### src/rtl/uart_receiver.sv
// 8N1 UART receiver that collects eight consecutive good frames into a 64-bit word.
// Start bit is re-checked at mid-bit; data and stop bits are sampled one bit period after that.

module uart_rx_sync (
  input  logic clk,
  input  logic rst_n,
  input  logic rx_i,
  output logic rx_s_o
);
  logic meta_q, sync_q;

  // Both flops reset high so a reset never looks like a start bit.
  always_ff @(posedge clk or negedge rst_n) begin
    if (!rst_n) begin
      meta_q <= 1'b1;
      sync_q <= 1'b1;
    end else begin
      meta_q <= rx_i;
      sync_q <= meta_q;
    end
  end

  assign rx_s_o = sync_q;
endmodule

module uart_receiver #(
  parameter int clks_per_bit = 868
) (
  input  logic        clk,
  input  logic        rst_n,
  input  logic        uart_rx,
  output logic [63:0] received_array,
  output logic        bytes_are_received,
  output logic        framing_error,
  output logic        receive_active
);
  localparam int CNT_W = (clks_per_bit > 2) ? $clog2(clks_per_bit) : 1;
  localparam logic [CNT_W-1:0] LAST = CNT_W'(clks_per_bit - 1);
  localparam logic [CNT_W-1:0] HALF = CNT_W'((clks_per_bit - 1) / 2);

  typedef enum logic [1:0] {IDLE, START, DATA, STOP} state_t;

  state_t           state_q, state_d;
  logic [CNT_W-1:0] cnt_q, cnt_d;
  logic [2:0]       bit_q, bit_d;
  logic [2:0]       byte_q, byte_d;
  logic [7:0]       shift_q, shift_d;
  logic [7:0][7:0]  buf_q, buf_d;
  logic [63:0]      arr_q, arr_d;
  logic             done_q, done_d;
  logic             ferr_q, ferr_d;
  logic             rx_s;

  uart_rx_sync u_sync (
    .clk    (clk),
    .rst_n  (rst_n),
    .rx_i   (uart_rx),
    .rx_s_o (rx_s)
  );

  always_ff @(posedge clk or negedge rst_n) begin
    if (!rst_n) begin
      state_q <= IDLE;
      cnt_q   <= '0;
      bit_q   <= '0;
      byte_q  <= '0;
      shift_q <= '0;
      buf_q   <= '0;
      arr_q   <= '0;
      done_q  <= 1'b0;
      ferr_q  <= 1'b0;
    end else begin
      state_q <= state_d;
      cnt_q   <= cnt_d;
      bit_q   <= bit_d;
      byte_q  <= byte_d;
      shift_q <= shift_d;
      buf_q   <= buf_d;
      arr_q   <= arr_d;
      done_q  <= done_d;
      ferr_q  <= ferr_d;
    end
  end

  always_comb begin
    state_d = state_q;
    cnt_d   = cnt_q;
    bit_d   = bit_q;
    byte_d  = byte_q;
    shift_d = shift_q;
    buf_d   = buf_q;
    arr_d   = arr_q;
    done_d  = 1'b0;
    ferr_d  = 1'b0;
    case (state_q)
      IDLE: begin
        cnt_d = '0;
        if (!rx_s) state_d = START;
      end
      START: begin
        if (cnt_q == HALF) begin
          cnt_d   = '0;
          state_d = rx_s ? IDLE : DATA;
        end else begin
          cnt_d = cnt_q + 1'b1;
        end
      end
      DATA: begin
        if (cnt_q == LAST) begin
          cnt_d          = '0;
          shift_d[bit_q] = rx_s;
          bit_d          = bit_q + 3'd1;
          if (bit_q == 3'd7) state_d = STOP;
        end else begin
          cnt_d = cnt_q + 1'b1;
        end
      end
      STOP: begin
        if (cnt_q == LAST) begin
          cnt_d   = '0;
          state_d = IDLE;
          if (rx_s) begin
            buf_d[byte_q] = shift_q;
            if (byte_q == 3'd7) begin
              arr_d  = buf_d;
              done_d = 1'b1;
              byte_d = '0;
            end else begin
              byte_d = byte_q + 3'd1;
            end
          end else begin
            // Bad stop bit drops the whole partial set, not just this byte.
            ferr_d = 1'b1;
            byte_d = '0;
          end
        end else begin
          cnt_d = cnt_q + 1'b1;
        end
      end
      default: state_d = IDLE;
    endcase
  end

  assign received_array     = arr_q;
  assign bytes_are_received = done_q;
  assign framing_error      = ferr_q;
  assign receive_active     = (state_q != IDLE) || (byte_q != 3'd0);
endmodule
### config.mk
export PLATFORM = asap7
export DESIGN_NAME = uart_receiver
export DESIGN_NICKNAME = d
export VERILOG_FILES = /design/src/rtl/uart_receiver.sv
export SDC_FILE = /design/constraint.sdc
export NUM_CORES = 1
export LEC_CHECK = 0
export BUFFER_PORTS_ARGS = -buffer_cell BUFx2_ASAP7_75t_R
export CORE_MARGIN = 1
export CORE_UTILIZATION = 30
export CORNER = WC
export CTS_BUF_LIST = BUFx16f_ASAP7_75t_R
export DETAILED_ROUTE_END_ITERATION = 7
export PLACE_DENSITY_LB_ADDON = 0.05
export SLEW_MARGIN = 20
export SYNTH_ARGS = -nofsm -noshare
export SYNTH_HDL_FRONTEND = slang
export SYNTH_SLANG_ARGS = --single-unit
### constraint.sdc
# times in ps, capacitances in fF
create_clock -name clk -period 1350 [get_ports clk]
set_input_delay 135 -clock clk [delete_from_list [all_inputs] [get_ports clk]]
set_output_delay 135 -clock clk [all_outputs]
set_load 0.5 [all_outputs]
==> results of run 1 <==
[area by class of cell]
class | instances | area (sq um) | share of cell area [%]
flip-flops and latches | 150 | 56.9 | 40.8
multi-input cells | 455 | 51.7 | 37.1
repair buffers | 87 | 7.41 | 5.31
tie cells | 150 | 6.56 | 4.71
inverters | 142 | 6.23 | 4.47
clock buffers | 17 | 5.45 | 3.91
well taps | 148 | 4.32 | 3.10
clock inverters | 14 | 0.875 | 0.627
[logic make-up (layout without fill, tap and decap cells)]
family,count (synthesis),after routing,share of synthesized area (%)
AO/OA/AOI/OAI,227,227,22.7
XOR/XNOR,9,9,1.18
buffers and inverters,233,260,11.6
flip-flops,150,150,46.3
other,1,150,0.0356
AND/OR/NAND/NOR,219,219,18.3
[worst register-to-register path, stage by stage, from the launching register on]
cell,delay [ps]
DFFASRHQNx1,138
BUFx2,129
OR4x1,72
OR2x2,104
BUFx2,135
OA31x2,84
AOI21x1,15
[sequential cells by signal, indices dropped and copies added (netlist names), 2 cells and up]
signal          flops
buf_q              56
byte_q              3
shift_q             8
state_q             2
bit_q               3
received_array     64
cnt_q              10
[power by group]
group / internal [mW] / switching (mW) / total (mW)
sequential: 0.0568 / 0.000185 / 0.0572
clock: 0.0696 / 0.0451 / 0.115
combinational: 0.000978 / 0.00475 / 0.00693
[synth_stat cells]
library cell  instances  area, sq um
AO31x2                1        0.233
AND3x1               16         1.40
OAI22x1               1        0.146
OR5x1                13         1.52
AND4x1               67         6.84
XNOR2x2               8         1.28
BUFx2                68         4.96
BUFx3                 8        0.700
BUFx6f                9         1.31
OA21x2               68         6.94
TIEHIx1               1       0.0437
OR4x1                62         6.33
OR2x2                 4        0.350
XOR2x2                1        0.160
DFFASRHQNx1         150         56.9
AOI21x1              72         8.40
INVx1               141         6.17
NAND2x1               8        0.700
OAI21x1               2        0.233
BUFx12f               2        0.525
AO32x1                1        0.117
NOR3x2                1        0.292
BUFx4f                4        0.467
AO221x1               1        0.146
INVx2                 1       0.0583
NAND3x1               1        0.160
AND5x1               16         1.87
OA31x2               32         7.00
AND5x2                1        0.292
OA211x2               7        0.816
NOR2x1               10        0.875
AO21x1               41         3.59
AND2x2                6        0.525
OR3x1                12         1.05
AND4x2                2        0.233
AO211x2               1        0.233
[per-layer routing]
layer | up-vias | GRT usage, % | routed length [microns]
M7 | - | 0 | 0
M6 | 0 | 0 | 0
M5 | 0 | 1.93 | 59
M4 | 65 | 1.77 | 130
M3 | 295 | 15.1 | 1550
M2 | 5026 | 19.3 | 1420
M1 | 3125 | - | -
[layout by cell type, fill, tap and decap left out, types with 7 or more instances in the layout]
cell and instances:
AND3x1 16, OR3x1 12, OR5x1 13, INVx2 11
NOR2x1 10, NAND2x1 8, OR4x1 62, DFFASRHQNx1 150
OA31x2 32, OA21x2 68, BUFx2 78, AOI21x1 72
INVx1 141, OA211x2 7, AND4x1 67, AND5x1 16
TIEHIx1 150, BUFx16f 19, AO21x1 41, XNOR2x2 8
[through the flow]
stage | total power, mW | hold slack, ps
global route | 0.186 | 44.8
global placement | 0.0645 | 70.8
floorplan | 0.0621 | 67.2
detailed placement | 0.0645 | 70.9
finish | 0.179 | 49.9
CTS | 0.181 | 39.6
[worst max path at each step]
stage	end	slack, ps	cells after the start
after floorplan	received_array[14]	908	7
after global placement	received_array[37]	666	6
after detailed placement	received_array[44]	659	6
after CTS	received_array[39]	653	6
after global routing	received_array[39]	624	6
final	received_array[43]	654	6
==> metrics.yaml, run 1 <==
outcome:
  outcome: "completed"
logic_synthesis:
  syn_avg_cell_area_sq_um: 0.146
  synth-seq-cells: 150
  yosysUniqueCellTypes: 36
  synthCells: 839
  yosys_warnings: 1
  synth-seq-area-share_pct: 46.3
  netlist_area_sq_um: 123
final_layout:
  antenna_cells: 0
  nFillCells: 2059
  drive_gt1_share_pct: 24.7
  syn_to_final_growth_pct: 13.5
  final_area_sq_um: 139
  fin_nets: 1006
  fin_cells: 1163
  final_core_util_pct: 34.5
timing:
  period_needed_ps: 696
  setup_slack_ps: 654
  setup_viol: 0
  tightestPinTransition_ps: 235
  finalHoldViolations: 0
  final_max_slew_viol_count: 0
  timing.final.crit_share_pct: 51.6
  fmax_mhz: 1440
  tns_ps: 0
  finClkSkew_ps: 9.46
  slew_headroom_pct: 26.5
  grt_setup_unrepaired: "no"
min_path:
  hp-class: "in -> reg"
  min_from: "uart_rx"
  hold_depth: 1
  worstHoldEndpoint: "u_sync.meta_q"
clocking:
  clk_pin_slew_worst_paths_ps: 17
  clock-sinks: 150
  root_buffer: "BUFx16f"
  cts_inserted_buffers: 17
  cts.repair.resized: 0
  cts-hold-fix-buffers: 0
  cts_setup_buffers: 0
  insertion_delay_ps: 87
  cts_tree: "built"
  htreeDepth: 4
  clock_path_buffers: 2
place:
  place_inst: 1129
  gp_congestion: 0.533
  dpl-instance-area_sq_um: 132
  hpwl_microns: 2010
  port_buffers: 69
  pre_cts_slack_ps: 659
setup_path:
  cp_top_family: "buffers and inverters"
  cp-end-kind: "flop"
  path_cells: "BUFx2, OR4x1, OR2x2, BUFx2, OA31x2, AOI21x1"
  worstPathRequired_ps: 1417
  worstPathMaxFanout: 34
  cp.arrival_ps: 763
  r2r_start: "byte_q[1]"
  rr_worst_depth: 6
  cp_common_cell: "BUFx2"
  critPathLaunch: "byte_q[1]"
  path_class: "reg -> reg"
  start_kind: "flop"
  timing.rr.end: "received_array[43]"
  regToRegSetupSlack_ps: 654
  crit_buf_inv: 2
  slowest_delay_ps: 138
  cp_slowest_cell: "DFFASRHQNx1"
die:
  die_w_microns: 22.2
  die_h_microns: 22.2
  core_sq_um: 404
  num_rows: 74
  ioPinCount: 70
  start_util_pct: 30.4
  die_area_sq_um: 494
power:
  p_per_area_nw_per_um2: 1280
  leakage_nw: 1610
  ir_worst_vdd_mv: 0.868
grt:
  grt_use_total_pct: 7.78
  grt_pass1_wl_microns: 4770
  grt_overflow_total: 0
  grt_pass1_vias: 7800
  grt_max_degree: 80
detailed_routing:
  drtIter0Drc: 128
  viasPerCell: 7.32
  wl_microns: 3160
  avgRoutedWirePerCell_microns: 2.72
  drtAntennaViolNets: 0
  num_vias: 8511
  drc: 0
  firstDrtPassIters: 3
job:
  cap_violations: 0
Power figures use the tool's default switching activity.
==> run 2, diff against run 1 <==
Settings changed: ABC_AREA from default to 1.
Clock period 1350 ps to 650 ps, I/O delays scaled along.
==> metrics.yaml, run 2 <==
outcome:
  outcome: "completed"
timing:
  setup_viol: 0
  finalHoldViolations: 0
  slew_headroom_pct: 29.4
  final_max_slew_viol_count: 0
  grt_setup_unrepaired: "no"
  fmax_mhz: 1970
  finClkSkew_ps: 8.47
  period_needed_ps: 508
  tns_ps: 0
  fin_hold_ws_ps: 7.28
  timing.final.crit_share_pct: 78.2
  tightestPinTransition_ps: 226
die:
  core_sq_um: 405
  die_area_sq_um: 497
  die_w_microns: 22.3
  num_rows: 74
  start_util_pct: 30.5
  die_h_microns: 22.3
  ioPinCount: 70
clocking:
  insertion_delay_ps: 86
  cts.repair.resized: 0
  cts_tree: "built"
  cts_inserted_buffers: 17
  htreeDepth: 4
  clock_path_buffers: 2
  root_buffer: "BUFx16f"
  clk_pin_slew_worst_paths_ps: 18
  clock-sinks: 158
setup_path:
  cp_top_family: "buffers and inverters"
  cp_common_cell: "OAI21x1"
  start_kind: "flop"
  path_cells: "INVx2, AND2x2, INVx4, BUFx3, OAI21x1, OAI21x1"
  cp.arrival_ps: 553
  path_depth: 6
  crit_buf_inv: 3
  worstPathRequired_ps: 695
  slowest_delay_ps: 122
  regToRegSetupSlack_ps: 142
  crit_end: "received_array[15]"
  cp_slowest_cell: "DFFASRHQNx1"
  rr_worst_depth: 6
  cp-end-kind: "flop"
  critPathLaunch: "byte_q[2]"
  timing.rr.end: "received_array[15]"
  path_class: "reg -> reg"
  worstPathMaxFanout: 44
  r2r_start: "byte_q[2]"
detailed_routing:
  viasPerCell: 6.56
  avgRoutedWirePerCell_microns: 2.24
  wl_microns: 2750
  drtAntennaViolNets: 0
  drc: 0
  drtIter0Drc: 205
  num_vias: 8043
  firstDrtPassIters: 3
power:
  p_per_area_nw_per_um2: 2720
  leakage_nw: 1650
  ir_worst_vdd_mv: 1.87
grt:
  grt_overflow_total: 0
  grt_max_degree: 75
  grt_pass1_vias: 7435
  grt_use_total_pct: 6.86
  grt_pass1_wl_microns: 4260
logic_synthesis:
  yosysTopAreaCell: "DFFASRHQNx1"
  yosysUniqueCellTypes: 25
  synth-seq-cells: 158
  postSynth.asyncResetShare_pct: 100
  synth_top_area_share_pct: 48.5
  synth-seq-area-share_pct: 48.5
  synthTopCellsByArea: "DFFASRHQNx1 48%, OAI21x1 20%, AO21x1 9.5%"
  synthCells: 859
  synth.most_common_cell: "OAI21x1"
  syn_avg_cell_area_sq_um: 0.144
  synth-main-ff-cell: "DFFASRHQNx1"
  netlist_area_sq_um: 124
  synth_common_cells: "208 x OAI21x1, 158 x DFFASRHQNx1, 142 x INVx1"
  yosys_warnings: 1
min_path:
  hp-class: "in -> async"
final_layout:
  syn_to_final_growth_pct: 16.0
  fin_nets: 1068
  final_cell_mix: "208 x OAI21x1, 158 x DFFASRHQNx1, 158 x TIEHIx1, 141 x INVx1, 134 x AO21x1"
  antenna_cells: 0
  layout_commonest_cell: "OAI21x1"
  drive_gt1_share_pct: 13.9
place:
  gp_congestion: 0.524
  port_buffers: 69
  hpwl_microns: 1730
job:
  cap_violations: 0
## run 2: cell types whose count changed in the layout (fill, tap and decap cells not counted), sizes merged, moves of 8 or more
cell	before	now
AND4	69	0
OR5	13	0
OA21	68	2
NAND3	1	12
AO21	41	134
DFFASRHQN	150	158
NOR2	10	71
AOI21	72	3
OR4	62	0
TIEHI	150	158
OA31	32	0
OAI21	2	208
AND5	17	0
## run 2: timing repair
action	in CTS	in global routing
hold buffers	2	0
setup buffers	0	0
endpoints found under the setup margin	0	0
hold endpoints to repair	1	0
## run 2: area by class of cell
cell class / count / area [sq um]
clock buffer: 17 / 5.45
clock inverter: 15 / 1.20
fill: 2041 / 261
inverter: 144 / 6.39
multi-input combinational: 495 / 51.7
sequential: 158 / 59.9
tap: 148 / 4.32
tie: 158 / 6.91
timing repair buffer: 91 / 7.46
## run 2: kinds of logic (layout without fill, tap and decap cells)
family | count (synthesis) | count (layout) | synth area share (%)
other | 1 | 158 | 0.0354
AND/OR/NAND/NOR | 138 | 138 | 11.0
XOR/XNOR | 6 | 6 | 0.779
flip-flops | 158 | 158 | 48.5
AO/OA/AOI/OAI | 351 | 351 | 30.1
buffers and inverters | 205 | 267 | 9.62
## run 2: worst register-to-register path, stage by stage (launching register included)
cell,delay [ps]
DFFASRHQNx1,122
INVx2,55
AND2x2,58
INVx4,93
BUFx3,99
OAI21x1,26
OAI21x1,17
## run 2: worst min path at each step
stage | slack (ps) | endpoint
finish | 7 | cnt_q[1]
global route | 7 | cnt_q[1]
CTS | 7 | shift_q[6]
detailed placement | 68 | u_sync.rx_s_o
global placement | 68 | u_sync.rx_s_o
floorplan | 22 | u_sync.meta_q
## run 2: per-layer routing
metal | GRT usage [%] | wire length, microns | vias to the layer above
M3 | 13.6 | 1370 | 209
M1 | - | - | 3031
M2 | 16.5 | 1230 | 4735
M5 | 1.91 | 59 | 0
M7 | 0 | 0 | -
M4 | 1.46 | 89 | 68
M6 | 0 | 0 | 0
## run 2: through the flow
stage / area (sq um) / instances / worst slack [ps] / utilization (%) / total power, mW
floorplan: 130 / 1016 / 239 / - / 0.135
global placement: 136 / 1188 / 152 / 33.6 / 0.141
detailed placement: 136 / 1188 / 151 / 33.6 / 0.141
CTS: 143 / 1222 / 72.7 / 35.3 / 0.395
global route: 143 / 1226 / 119 / 35.4 / 0.405
finish: 143 / 1226 / 142 / 35.4 / 0.390
## run 2: power by group
| group | total, mW | internal (mW) | switching (mW) |
|---|---|---|---|
| clock | 0.251 | 0.148 | 0.103 |
| sequential | 0.124 | 0.124 | 0.000106 |
| combinational | 0.0144 | 0.00137 | 0.0118 |
